**src/rtl/bin2bcd_target_seq.sv**
```systemverilog
// Sequential binary-to-BCD converter (double dabble, one bit per clock)
// with a registered tolerance compare against a target value. Feeds the
// three-digit seven-segment decoder's Data_in and target_reached inputs.
module bin2bcd_target_seq #(
  parameter int unsigned BIN_W = 10,
  parameter int unsigned TOL   = 0
) (
  input  logic             clk,
  input  logic             reset,
  input  logic             valid_in,
  input  logic [BIN_W-1:0] bin_in,
  input  logic [BIN_W-1:0] target_in,
  output logic             busy,
  output logic             done,
  output logic [11:0]      bcd_out,
  output logic             target_reached,
  output logic             overflow
);

  typedef enum logic [1:0] {
    IDLE  = 2'd0,
    SHIFT = 2'd1,
    LOAD  = 2'd2
  } state_t;

  state_t           state, state_nxt;
  logic [BIN_W-1:0] shreg;
  logic [BIN_W-1:0] bin_lat;
  logic [BIN_W-1:0] tgt_lat;
  logic [19:0]      scratch;
  logic [19:0]      scratch_adj;
  logic [4:0]       cnt;
  logic [BIN_W:0]   diff;
  logic             in_tol;
  logic             too_big;

  // State register
  always_ff @(posedge clk or posedge reset) begin
    if (reset) state <= IDLE;
    else       state <= state_nxt;
  end

  // Next-state logic
  always_comb begin
    state_nxt = state;
    case (state)
      IDLE:    if (valid_in) state_nxt = SHIFT;
      SHIFT:   if (cnt == 5'd1) state_nxt = LOAD;
      LOAD:    state_nxt = IDLE;
      default: state_nxt = IDLE;
    endcase
  end

  // Add-3 correction on every BCD scratch digit that is 5 or more
  always_comb begin
    scratch_adj = scratch;
    for (int unsigned d = 0; d < 5; d++) begin
      if (scratch[4*d +: 4] >= 4'd5)
        scratch_adj[4*d +: 4] = scratch[4*d +: 4] + 4'd3;
    end
  end

  // Unsigned magnitude of bin - target on BIN_W+1 bits, compared to TOL
  always_comb begin
    if (bin_lat >= tgt_lat) diff = {1'b0, bin_lat} - {1'b0, tgt_lat};
    else                    diff = {1'b0, tgt_lat} - {1'b0, bin_lat};
    in_tol  = (32'(diff) <= TOL);
    too_big = (32'(bin_lat) > 32'd999);
  end

  assign busy = (state != IDLE);

  // Operand latch, shift datapath and registered results
  always_ff @(posedge clk or posedge reset) begin
    if (reset) begin
      shreg          <= '0;
      bin_lat        <= '0;
      tgt_lat        <= '0;
      scratch        <= '0;
      cnt            <= '0;
      done           <= 1'b0;
      bcd_out        <= '0;
      target_reached <= 1'b0;
      overflow       <= 1'b0;
    end else begin
      done <= 1'b0;
      case (state)
        IDLE: begin
          if (valid_in) begin
            shreg   <= bin_in;
            bin_lat <= bin_in;
            tgt_lat <= target_in;
            scratch <= '0;
            cnt     <= 5'(BIN_W);
          end
        end
        SHIFT: begin
          {scratch, shreg} <= {scratch_adj, shreg} << 1;
          cnt              <= cnt - 5'd1;
        end
        LOAD: begin
          if (too_big) begin
            bcd_out  <= 12'hEEE;
            overflow <= 1'b1;
          end else begin
            bcd_out  <= scratch[11:0];
            overflow <= 1'b0;
          end
          target_reached <= in_tol;
          done           <= 1'b1;
        end
        default: ;
      endcase
    end
  end

endmodule

```
**config.mk**
```make
export PLATFORM = asap7
export DESIGN_NAME = bin2bcd_target_seq
export DESIGN_NICKNAME = d
export VERILOG_FILES = /design/src/rtl/bin2bcd_target_seq.sv
export SDC_FILE = /design/constraint.sdc
export NUM_CORES = 1
export LEC_CHECK = 0
export BUFFER_PORTS_ARGS = -buffer_cell BUFx3_ASAP7_75t_R
export CORE_MARGIN = 1
export CORE_UTILIZATION = 55
export CORNER = WC
export CTS_CLUSTER_DIAMETER = 30
export DETAILED_ROUTE_END_ITERATION = 12
export PLACE_DENSITY = 0.79
export SLEW_MARGIN = 20
export SYNTH_ARGS = -nofsm -noshare
export SYNTH_HDL_FRONTEND = slang
export SYNTH_SLANG_ARGS = --single-unit
```
**constraint.sdc**
```tcl
# times in ps, capacitances in fF
create_clock -name clk -period 460 [get_ports clk]
set_clock_uncertainty 10 [all_clocks]
set_input_delay 23 -clock clk [delete_from_list [all_inputs] [get_ports clk]]
set_output_delay 23 -clock clk [all_outputs]
set_load 1 [all_outputs]
```
# Yosys cells after proc, flatten, opt, wreduce, memory -nomap -nowiden
# Index checks and enable logic that the tools add are counted.
dict set report word_totals {
  register_bits 72
  output_inout_bits 16
}
dict set report classes {
  n_eq_ne 5
  n_lt_le_gt_ge 8
  reduce_logical 6
  n_mux 18
  add_sub_neg 8
}
# cell count
set ops {}
lappend ops {{one-hot mux 20 bit (2 select lines)} 1}
lappend ops {{subtractor 10 x 10 -> 11 bit} 2}
lappend ops {{greater-or-equal comparator 4 x 3 -> 1 bit, second input constant} 5}
lappend ops {{two-way mux 20 bit} 1}
lappend ops {{one-hot mux 10 bit (2 select lines)} 1}
lappend ops {{adder 4 x 2 -> 4 bit, second input constant} 4}
lappend ops {{two-way mux 4 bit} 4}
lappend ops {{two-way mux 12 bit} 1}
lappend ops {{less-or-equal comparator 11 x 1 -> 1 bit, second input constant} 1}
lappend ops {{two-way mux 11 bit} 1}
lappend ops {{greater-or-equal comparator 10 bit} 1}
lappend ops {{> comparator 10 bit, second input constant} 1}
lappend ops {{two-way mux 10 bit} 1}
lappend ops {{one-hot mux 5 bit (2 select lines)} 1}
lappend ops {{AND reduction 2 bit} 3}
lappend ops {{equality test 5 x 1 -> 1 bit, second input constant} 1}
lappend ops {{two-way mux 5 bit} 1}
lappend ops {{subtractor 5 x 1 -> 5 bit, second input constant} 1}
lappend ops {{two-way mux 2 bit} 2}
lappend ops {{inequality test 2 bit, second input constant} 2}
lappend ops {{one-hot mux 2 bit (2 select lines)} 1}
lappend ops {{nonzero test 2 bit} 2}
lappend ops {{adder 3 x 2 -> 3 bit, second input constant} 1}
lappend ops {{two-way mux 3 bit} 1}
lappend ops {{4 further kinds} 5}

# Longest topological paths before layout
# Gate-level depths: netlist of run 1.
dict set report depth {
  ltp_word 3
  mapped_depth 6
}

# Worst setup path before layout of run 1
# No wires, ideal clock.
dict set report synth_timing {
  path_kind {flip-flop to flip-flop}
  startpoint {reg state[1]}
  endpoint {reg tgt_lat[0]}
  setup_ps 34.2
  setup_slack_ps 104.2
  n_path_buf 2
  synth_period_minus_slack_ps 355.8
  path_stages_with_launch 6
  arrival_ps 311.6
  cell_sequence {DFFASRHQNx1 BUFx12f AND2x4 NAND2x2 BUFx2 OA21x2}
}
dict set report synth_between {
  elab_chain_len 2
}
# item line_no
set synth_lines {}
lappend synth_lines {{start, declared} 26} ;# state_t state, state_nxt;
lappend synth_lines {{start signal, assigned} 40} ;# else state <= state_nxt;
lappend synth_lines {{zero test 2 bit} 87} ;# case (state)
lappend synth_lines {{AND reduction 2 bit (no line)} n/a}
lappend synth_lines {{end signal, assigned} 92} ;# tgt_lat <= target_in;
lappend synth_lines {{end, declared} 29} ;# logic [BIN_W-1:0] tgt_lat;
# Every way passes these cells.
# A chain may end at the register's enable or synchronous reset.

# Final worst setup path of run 1
dict set report layout_timing {
  startpoint {reg state[1]}
  endpoint {reg tgt_lat[6]}
}
# The elaborated chain is that of the path after synthesis.

==> results.sh, run 1 <==
export IMPL_rsz0062_at_grt="false"
export IMPL_dpl_hpwl_um=599.3
export IMPL_outcome="finished, final reports clean"
export IMPL_die_y_um=11.50
export IMPL_clockBufferDepth=2
export IMPL_insertion_delay_ps=101
export IMPL_startpoint_type="flip-flop"
export IMPL_portBuffers=38
export IMPL_fin_crit_ps=438.3
export IMPL_dp_slack_ps=49.50
export IMPL_ios=39
export IMPL_required_ps=520
export IMPL_syn_cell_area_um2=49.69
export IMPL_timing_rr_start="state[1]"
export IMPL_hold_buffers=66
export IMPL_max_freq_ghz=2.282
export IMPL_drv_cap=0
export IMPL_vias=3599
export IMPL_cts_resized=0
export IMPL_cp_endpoint="tgt_lat[6]"
export IMPL_cp_max_fo=40
export IMPL_initial_utilization_pct=57.28
export IMPL_synth_cells=325
export IMPL_rrSetupSlack_ps=22
export IMPL_die_area_um2=132.3
export IMPL_finalCritPeriodShare_pct=95.28
export IMPL_setup_viol=0
export IMPL_rows=34
export IMPL_cts_tree="built"
export IMPL_wl_per_cell_um=1.676
export IMPL_final_max_slew_viol_count=0
export IMPL_tns_ps=0
export IMPL_final_nets=505
export IMPL_reg2reg_to="tgt_lat[6]"
export IMPL_critPathArrivalTime_ps=499
export IMPL_place_congestion=0.5768
export IMPL_post_cts_setup_buffer_count=0
export IMPL_vdd_ir_drop_worst_mv=3.400
export IMPL_cts_buffers=9
export IMPL_antenna_left=0
export IMPL_ys_ff_latch=64
export IMPL_synth_cell_types=29
export IMPL_clkTransAtPathRegs_ps=66
export IMPL_dpl_instance_area_um2=55.83
export IMPL_htreeDepth=3
export IMPL_fin_ws_ps=21.73
export IMPL_end_kind="flip-flop"
export IMPL_n_antenna_cell=0
export IMPL_drive_gt1_share_pct=39.22
export IMPL_powerDensity_nw_per_um2=10550
export IMPL_postLayoutCellArea_um2=62.31
export IMPL_ys_seq_area_share_pct=48.83
export IMPL_grt_remaining_overflow=0
export IMPL_fin_cells=555
export IMPL_grt_usage_pct=9.010
export IMPL_hold_viol=0
export IMPL_critPathKind="flip-flop to flip-flop"
export IMPL_first_pass_iters=3
export IMPL_drt_wl_total_um=930
export IMPL_die_x_um=11.50
export IMPL_area_growth_pct=25.41
export IMPL_synth_area_per_cell_um2=0.1529
export IMPL_leakagePower_nw=603.5
export IMPL_fillers=411
export IMPL_drt_iter0_drc=44
export IMPL_slew_headroom_pct=31.26
export IMPL_cts_root_buf="BUFx2"
export IMPL_numPlacedInstances=473
export IMPL_worst_slew_pin_transition_ps=220.0
export IMPL_cp_startpoint="state[1]"
export IMPL_core_area_um2=86.75
export IMPL_grt_pass1_vias=3344
export IMPL_clkSinkCount=64
export IMPL_drc=0
export IMPL_reg2reg_depth=5
export IMPL_grt_start_max_net_pins=41
export IMPL_yosys_warnings=1
export IMPL_via_per_inst=6.485
export IMPL_grt_pass1_wl_um=1566
export IMPL_hp_class="input port to asynchronous set/reset pin"
[logic make-up (layout without fill, tap and decap cells)]
logic type	count (synthesis)	count (layout)	synth area share, %
XOR/XNOR	13	13	4.196
AO/OA/AOI/OAI	110	110	23.74
other	1	64	0.08803
AND/OR/NAND/NOR	76	76	14.29
buffers and inverters	61	160	8.862
flip-flops	64	64	48.83
[worst min path at each step]
stage            endpoint         start  slack (ps)
6_report         shreg[2]         reset           4
5_1_grt          shreg[2]         reset         0.5
4_1_cts          shreg[2]         reset           1
3_5_place_dp   tgt_lat[6]  target_in[6]          52
3_3_place_gp   tgt_lat[2]  target_in[2]          51
2_1_floorplan  bin_lat[0]     bin_in[0]          28
[synth_stat cells (all sizes together)]
cell type | number | area share (%)
AND2 | 7 | 1.3
OA21 | 24 | 4.9
OR3 | 8 | 1.4
AO32 | 7 | 1.6
AND3 | 7 | 1.5
AND4 | 6 | 1.2
BUF | 29 | 5.6
XNOR2 | 12 | 3.9
OA211 | 4 | 0.94
OR4 | 1 | 0.21
NOR2 | 11 | 1.9
NAND2 | 36 | 6.7
AO21 | 51 | 9.2
DFFASRHQN | 64 | 49
OAI21 | 5 | 1.2
AOI211 | 5 | 1.8
OAI22 | 14 | 4.1
XOR2 | 1 | 0.32
TIEHI | 1 | 0.088
INV | 32 | 3.3
[stage by stage]
| step | utilization (%) | total power, mW | hold slack (ps) |
|---|---|---|---|
| floorplan | - | 0.5170 | 27.85 |
| global route | 71.83 | 0.6806 | 0.5202 |
| global placement | 64.35 | 0.5410 | 51.22 |
| detailed placement | 64.35 | 0.5463 | 51.51 |
| CTS | 71.83 | 0.6538 | 1.471 |
| finish | 71.83 | 0.6573 | 3.943 |
[layout by cell type (no fill, tap or decap), types with 2 or more instances in the layout]
cell type | synthesis | final
BUFx2 | 19 | 78
DFFASRHQNx1 | 64 | 64
TIEHIx1 | 1 | 64
AO21x1 | 44 | 44
BUFx3 | 7 | 39
NAND2x1 | 33 | 33
INVx1 | 29 | 28
OA21x2 | 24 | 24
OAI22x1 | 14 | 14
XNOR2x2 | 12 | 12
NOR2x1 | 11 | 11
OR3x1 | 8 | 8
AO32x1 | 7 | 7
AO21x2 | 7 | 7
AND3x1 | 6 | 6
AND2x2 | 6 | 6
AND4x1 | 6 | 6
OAI21x1 | 5 | 5
AOI211x1 | 5 | 5
OA211x2 | 4 | 4
INVx4 | 1 | 3
NAND2x2 | 3 | 3
INVx6 | 1 | 2
INVx5 | 0 | 2
BUFx6f | 0 | 2
BUFx5 | 0 | 2
[registers in the layout, indices dropped and copies added (netlist names)]
name and count:
shreg 10, cnt 5, target_reached 1, tgt_lat 10, bin_lat 10, scratch 12
done 1, state 2, overflow 1, bcd_out 12
[layer usage]
metal | vias up | part of all wire, % | wire (um) | track usage [%]
M1 | 1342 | - | - | -
M2 | 1985 | 36 | 333 | 20.56
M3 | 232 | 51 | 472 | 18.40
M4 | 40 | 9.2 | 86 | 1.823
M5 | 0 | 4.0 | 37 | 3.431
M6 | 0 | 0 | 0 | 0
M7 | - | 0 | 0 | 0
[critical path, stage by stage (launching register included)]
cell and delay, ps:
DFFASRHQNx1 145, AND2x4 66, NAND2x2 34, BUFx6f 60, OA21x2 53, BUFx2 26
[layout make-up]
cell class / count / area [um^2] / area share, %
inverter: 32 / 1.648 / 2.644
tap: 68 / 1.983 / 3.182
sequential: 64 / 24.26 / 38.93
timing repair buffer: 112 / 8.967 / 14.39
clock buffer: 10 / 0.8602 / 1.380
multi-input combinational: 199 / 20.98 / 33.67
clock inverter: 6 / 0.8165 / 1.310
tie: 64 / 2.799 / 4.492
[power breakdown]
group | internal (mW) | switching (mW) | total [mW]
clock network | 0.0296 | 0.0538 | 0.0834
logic | 0.184 | 0.125 | 0.310
registers | 0.203 | 0.0604 | 0.264
Note: power is estimated with default switching activity, not from simulation.
==> run 2: changes to the inputs <==
- CELL_PAD_IN_SITES_DETAIL_PLACEMENT: unset -> 1
- CELL_PAD_IN_SITES_GLOBAL_PLACEMENT: unset -> 1
- CORE_UTILIZATION: 55 -> 44
- PLACE_DENSITY: 0.79 -> 0.8
- clock period: 460 -> 350 ps (I/O delays scaled with it)
==> results.sh, run 2 (same netlist as run 1, synthesis figures left out) <==
export IMPL_rows=39
export IMPL_timing_rr_start="state[1]"
export IMPL_required_ps=409
export IMPL_n_antenna_cell=0
export IMPL_rrSetupSlack_ps=-9
export IMPL_drt_iter0_drc=114
export IMPL_die_x_um=12.63
export IMPL_path_depth=6
export IMPL_core_area_um2=111.5
export IMPL_clkTransAtPathRegs_ps=49
export IMPL_numPlacedInstances=496
export IMPL_worst_slew_pin_transition_ps=192.9
export IMPL_final_util_pct=59.54
export IMPL_drc=0
export IMPL_grt_usage_pct=8.775
export IMPL_fin_hold_ws_ps=14.95
export IMPL_reg_largest_list="bcd_out (12), scratch (12)"
export IMPL_cts_tree="built"
export IMPL_finalCritPeriodShare_pct=102.5
export IMPL_dpl_instance_area_um2=57.56
export IMPL_layout_common_cells="99 x BUFx2, 64 x DFFASRHQNx1, 64 x TIEHIx1"
export IMPL_violations="negative setup slack"
export IMPL_portBuffers=38
export IMPL_crit_slowest_cell="DFFASRHQNx1"
export IMPL_wl_m4_um=102
export IMPL_vias=3862
export IMPL_critPathBufInv=3
export IMPL_area_growth_pct=33.54
export IMPL_setup_viol=39
export IMPL_wl_per_cell_um=2.070
export IMPL_hold_viol=0
export IMPL_grt_pass1_wl_um=1803
export IMPL_clkPwrFrac_pct=11.6
export IMPL_max_stage_delay_ps=131
export IMPL_end_kind="flip-flop"
export IMPL_final_common_cell="BUFx2"
export IMPL_clkSinkCount=64
export IMPL_cts_buffers=9
export IMPL_via_per_inst=6.437
export IMPL_drv_cap=0
export IMPL_fillers=814
export IMPL_dpl_hpwl_um=724.9
export IMPL_cts_root_buf="BUFx2"
export IMPL_postLayoutCellArea_um2=66.35
export IMPL_slew_headroom_pct=39.73
export IMPL_outcome="complete, but fails checks"
export IMPL_reg2reg_depth=6
export IMPL_cp_max_fo=5
export IMPL_htreeDepth=3
export IMPL_seqPwrFrac_pct=39.0
export IMPL_wl_m3_um=654
export IMPL_power_internal_mw=0.5653
export IMPL_powerDensity_nw_per_um2=13340
export IMPL_critPathTopFamily="flip-flops"
export IMPL_switchingPower_mw=0.3191
export IMPL_leakagePower_nw=699.0
export IMPL_final_nets=543
export IMPL_max_freq_ghz=2.787
export IMPL_grt_start_max_net_pins=29
export IMPL_vdd_ir_drop_worst_mv=5.295
export IMPL_initial_utilization_pct=44.58
export IMPL_hp_class="input port to flip-flop"
export IMPL_reg2reg_to="target_reached"
export IMPL_drt_wl_total_um=1242
export IMPL_rsz0062_at_grt="true"
export IMPL_p_sw_share_pct=36.05
export IMPL_die_area_um2=159.4
export IMPL_grt_remaining_overflow=0
export IMPL_fin_crit_ps=358.8
export IMPL_die_y_um=12.63
export IMPL_place_congestion=0.5612
export IMPL_p_comb_share_pct=49.3
export IMPL_critPathArrivalTime_ps=418
export IMPL_cp_endpoint="target_reached"
export IMPL_drt_m2_wl_um=451
export IMPL_clockBufferDepth=2
export IMPL_grt_pass1_vias=3577
export IMPL_route_top_layer_used="M5"
export IMPL_ios=39
export IMPL_fin_ws_ps=-8.817
export IMPL_fin_cells=600
export IMPL_startpoint_type="flip-flop"
export IMPL_cp_startpoint="state[1]"
export IMPL_final_max_slew_viol_count=0
export IMPL_power_mw=0.8851
export IMPL_path_cells="BUFx6f -> INVx4 -> NAND2x2 -> INVx6 -> AND4x1 -> AO32x1"
export IMPL_insertion_delay_ps=95
export IMPL_antenna_left=0
export IMPL_critPathKind="flip-flop to flip-flop"
export IMPL_drive_gt1_share_pct=43.68
export IMPL_first_pass_iters=3
-- run 2: cell count changes in the layout (fill, tap and decap cells not counted), sizes merged --
cell | before | now
CKINVDC | 1 | 0
AND3 | 7 | 8
NAND2 | 36 | 37
BUF | 122 | 161
INV | 37 | 32
-- run 2: power groups by stage --
stage / Combinational [mW] / Sequential, mW / Clock, mW
final: 0.437 / 0.346 / 0.103
after global routing: 0.455 / 0.351 / 0.109
after floorplan: 0.352 / 0.328 / 0
after global placement: 0.386 / 0.345 / 0
after CTS: 0.406 / 0.342 / 0.102
after detailed placement: 0.392 / 0.347 / 0
-- run 2: worst min-delay path by stage --
stage / from / end / slack (ps) / depth (start not counted)
6_report: target_in[3] / tgt_lat[3] / 15 / 5
2_1_floorplan: bin_in[0] / bin_lat[0] / 22 / 1
4_1_cts: reset / state[1] / 2 / 5
3_5_place_dp: target_in[7] / tgt_lat[7] / 46 / 2
3_3_place_gp: target_in[2] / tgt_lat[2] / 46 / 2
5_1_grt: target_in[0] / tgt_lat[0] / 8 / 5
-- run 2: cell type report --
class | count | area [um^2] | share of cell area, %
Inverter | 32 | 1.648 | 2.483
Clock buffer | 13 | 1.283 | 1.934
Tap cell | 78 | 2.274 | 3.428
Timing Repair Buffer | 148 | 12.64 | 19.05
Tie cell | 64 | 2.799 | 4.219
Sequential cell | 64 | 24.26 | 36.56
Multi-Input combinational cell | 201 | 21.45 | 32.32
-- run 2: layer usage --
| layer | up-vias | track usage [%] |
|---|---|---|
| M1 | 1418 | - |
| M2 | 2171 | 19.97 |
| M3 | 240 | 18.21 |
| M4 | 33 | 1.628 |
| M5 | 0 | 3.058 |
| M6 | 0 | 0 |
| M7 | - | 0 |
-- run 2: worst reg2reg max path: cells and delay by family (launching register included) --
family,cells,stage delay [ps]
flip-flops,1,131
buffers and inverters,3,87
AND/OR/NAND/NOR,2,66
AO/OA/AOI/OAI,1,38
-- run 2: metrics by stage --
stage               setup WS (ps)  TNS [ps]
finish                     -8.817    -136.0
global route               -17.66    -432.7
CTS                        -3.295    -15.85
detailed placement          4.700         0
global placement            12.57         0
floorplan                  -1.336    -14.09
-- run 2: timing repair --
item | in CTS | in global routing
pin swaps | 1 | 6
gates resized for setup | 3 | 18
setup buffers | 5 | 13
hold buffers | 66 | 1
hold endpoints to repair | 62 | 15
setup endpoints to repair | 14 | 43
gates cloned | 0 | 6
==> run 3: changes to the inputs <==
==> constraint.sdc (replaced) <==
# times in ps, capacitances in fF
create_clock -name clk -period 350 [get_ports clk]
set_clock_uncertainty 10 [all_clocks]
set_input_delay 35 -clock clk [delete_from_list [all_inputs] [get_ports clk]]
set_output_delay 35 -clock clk [all_outputs]
set_load 1 [all_outputs]
==> results.sh, run 3 (same netlist as run 1, synthesis figures left out) <==
export IMPL_clockBufferDepth=2
export IMPL_via_per_inst=6.492
export IMPL_critPathArrivalTime_ps=313
export IMPL_switchingPower_mw=0.3266
export IMPL_drc=0
export IMPL_n_antenna_cell=0
export IMPL_max_freq_ghz=2.792
export IMPL_required_ps=305
export IMPL_slew_headroom_pct=59.73
export IMPL_power_internal_mw=0.5966
export IMPL_path_cells="BUFx6f -> BUFx12f -> NAND2x2 -> BUFx3"
export IMPL_critPathTopFamily="flip-flops"
export IMPL_antenna_left=0
export IMPL_area_growth_pct=34.10
export IMPL_powerDensity_nw_per_um2=13870
export IMPL_reg_largest_list="bcd_out (12), scratch (12)"
export IMPL_seqPwrFrac_pct=37.2
export IMPL_cts_root_buf="BUFx2"
export IMPL_hold_viol=0
export IMPL_htreeDepth=3
export IMPL_reg2reg_to="bin_lat[7]"
export IMPL_grt_pass1_wl_um=1753
export IMPL_core_area_um2=111.5
export IMPL_power_mw=0.9239
export IMPL_wl_per_cell_um=2.040
export IMPL_cts_tree="built"
export IMPL_clkTransAtPathRegs_ps=54
export IMPL_final_max_slew_viol_count=0
export IMPL_first_pass_iters=4
export IMPL_drt_iter0_drc=84
export IMPL_cp_startpoint="state[1]"
export IMPL_final_common_cell="BUFx2"
export IMPL_vias=3850
export IMPL_max_stage_delay_ps=109
export IMPL_clkSinkCount=64
export IMPL_final_seq_area_um2=24.26
export IMPL_rrSetupSlack_ps=-6
export IMPL_final_nets=533
export IMPL_crit_slowest_cell="DFFASRHQNx1"
export IMPL_rsz0062_at_grt="true"
export IMPL_drt_wl_total_um=1210
export IMPL_clkPwrFrac_pct=14.3
export IMPL_startpoint_type="flip-flop"
export IMPL_wl_m4_um=89
export IMPL_grt_remaining_overflow=0
export IMPL_die_area_um2=159.4
export IMPL_critPathBufInv=3
export IMPL_grt_pass1_vias=3530
export IMPL_timing_rr_start="state[0]"
export IMPL_fin_crit_ps=358.1
export IMPL_drive_gt1_share_pct=42.72
export IMPL_cp_max_fo=2
export IMPL_rows=39
export IMPL_dpl_hpwl_um=709.8
export IMPL_end_kind="primary output"
export IMPL_vdd_ir_drop_worst_mv=6.234
export IMPL_grt_start_max_net_pins=48
export IMPL_leakagePower_nw=716.8
export IMPL_cts_buffers=9
export IMPL_setup_viol=29
export IMPL_p_sw_share_pct=35.35
export IMPL_multiInputGateArea_um2=21.39
export IMPL_violations="negative setup slack"
export IMPL_worst_slew_pin_transition_ps=128.9
export IMPL_place_congestion=0.5639
export IMPL_insertion_delay_ps=97
export IMPL_route_top_layer_used="M5"
export IMPL_critPathKind="flip-flop to primary output"
export IMPL_drt_m2_wl_um=441
export IMPL_die_x_um=12.63
export IMPL_p_comb_share_pct=48.4
export IMPL_hp_class="input port to flip-flop"
export IMPL_die_y_um=12.63
export IMPL_portBuffers=38
export IMPL_path_depth=4
export IMPL_cp_endpoint="busy"
export IMPL_fin_ws_ps=-8.147
export IMPL_layout_common_cells="87 x BUFx2, 64 x DFFASRHQNx1, 64 x TIEHIx1"
export IMPL_drv_cap=0
export IMPL_initial_utilization_pct=44.58
export IMPL_outcome="complete, but fails checks"
export IMPL_fillers=790
export IMPL_finalCritPeriodShare_pct=102.3
export IMPL_grt_usage_pct=8.455
export IMPL_ios=39
export IMPL_wl_m3_um=643
export IMPL_tns_ps=-98.60
export IMPL_reg2reg_depth=5
run 3: changes by cell type in the layout (fill, tap and decap cells not counted):
cell,previous run,this run
BUFx12f,1,3
BUFx6f,14,15
BUFx10,1,3
BUFx2,99,87
NAND2x2,6,5
BUFx8,2,3
BUFx3,44,41
NAND2x1,31,32
BUFx4f,0,1
INVx5,0,1
run 3: timing repair:
| action | CTS | global route |
|---|---|---|
| endpoints found under the hold margin | 54 | 9 |
| pin swaps | 3 | 4 |
| setup buffers | 9 | 10 |
| setup endpoints to repair | 15 | 30 |
| resized for setup | 11 | 20 |
| hold buffers | 46 | 9 |
| cloned | 1 | 4 |
run 3: cell type report:
| class | instances | area share [%] |
|---|---|---|
| Sequential cell | 64 | 36.41 |
| Clock buffer | 16 | 2.801 |
| Inverter | 32 | 2.495 |
| Tap cell | 78 | 3.414 |
| Timing Repair inverter | 1 | 0.1313 |
| Tie cell | 64 | 4.201 |
| Timing Repair Buffer | 137 | 18.45 |
| Multi-Input combinational cell | 201 | 32.10 |
run 3: stage by stage:
step                instances  area [um^2]  hold WS (ps)  setup slack [ps]  utilization (%)
floorplan                 388        52.46         39.85            -1.336                -
global placement          498        57.56         48.49             10.35            51.65
detailed placement        498        57.56         49.67             8.270            51.65
CTS                       570        64.12         4.086            -7.966            57.54
global route              593        66.63        -2.069            -22.66            59.79
finish                    593        66.63         4.623            -8.147            59.79
run 3: worst min-delay path by stage:
stage               cells after the start         start         end
floorplan                               1     bin_in[0]  bin_lat[0]
global placement                        2         reset  tgt_lat[0]
detailed placement                      2         reset  tgt_lat[7]
CTS                                     4     bin_in[9]    shreg[9]
global route                            4  target_in[4]  tgt_lat[4]
finish                                  4  target_in[4]  tgt_lat[4]
run 3: power by group through the flow:
stage          clock network, mW  logic, mW  registers [mW]
4_1_cts                    0.132      0.414           0.341
6_report                   0.133      0.447           0.344
3_5_place_dp                   0      0.393           0.347
2_1_floorplan                  0      0.352           0.328
3_3_place_gp                   0      0.385           0.344
5_1_grt                    0.139      0.466           0.349
run 3: layer usage:
metal | up-vias | global-route usage [%]
M7 | - | 0
M6 | 0 | 0
M5 | 0 | 2.701
M4 | 40 | 1.653
M3 | 238 | 17.85
M2 | 2171 | 19.03
M1 | 1401 | -
run 3: tightest hold or removal path, stage by stage:
cell and delay [ps]:
BUFx2 23, BUFx3 25, BUFx2 27, OA21x2 35
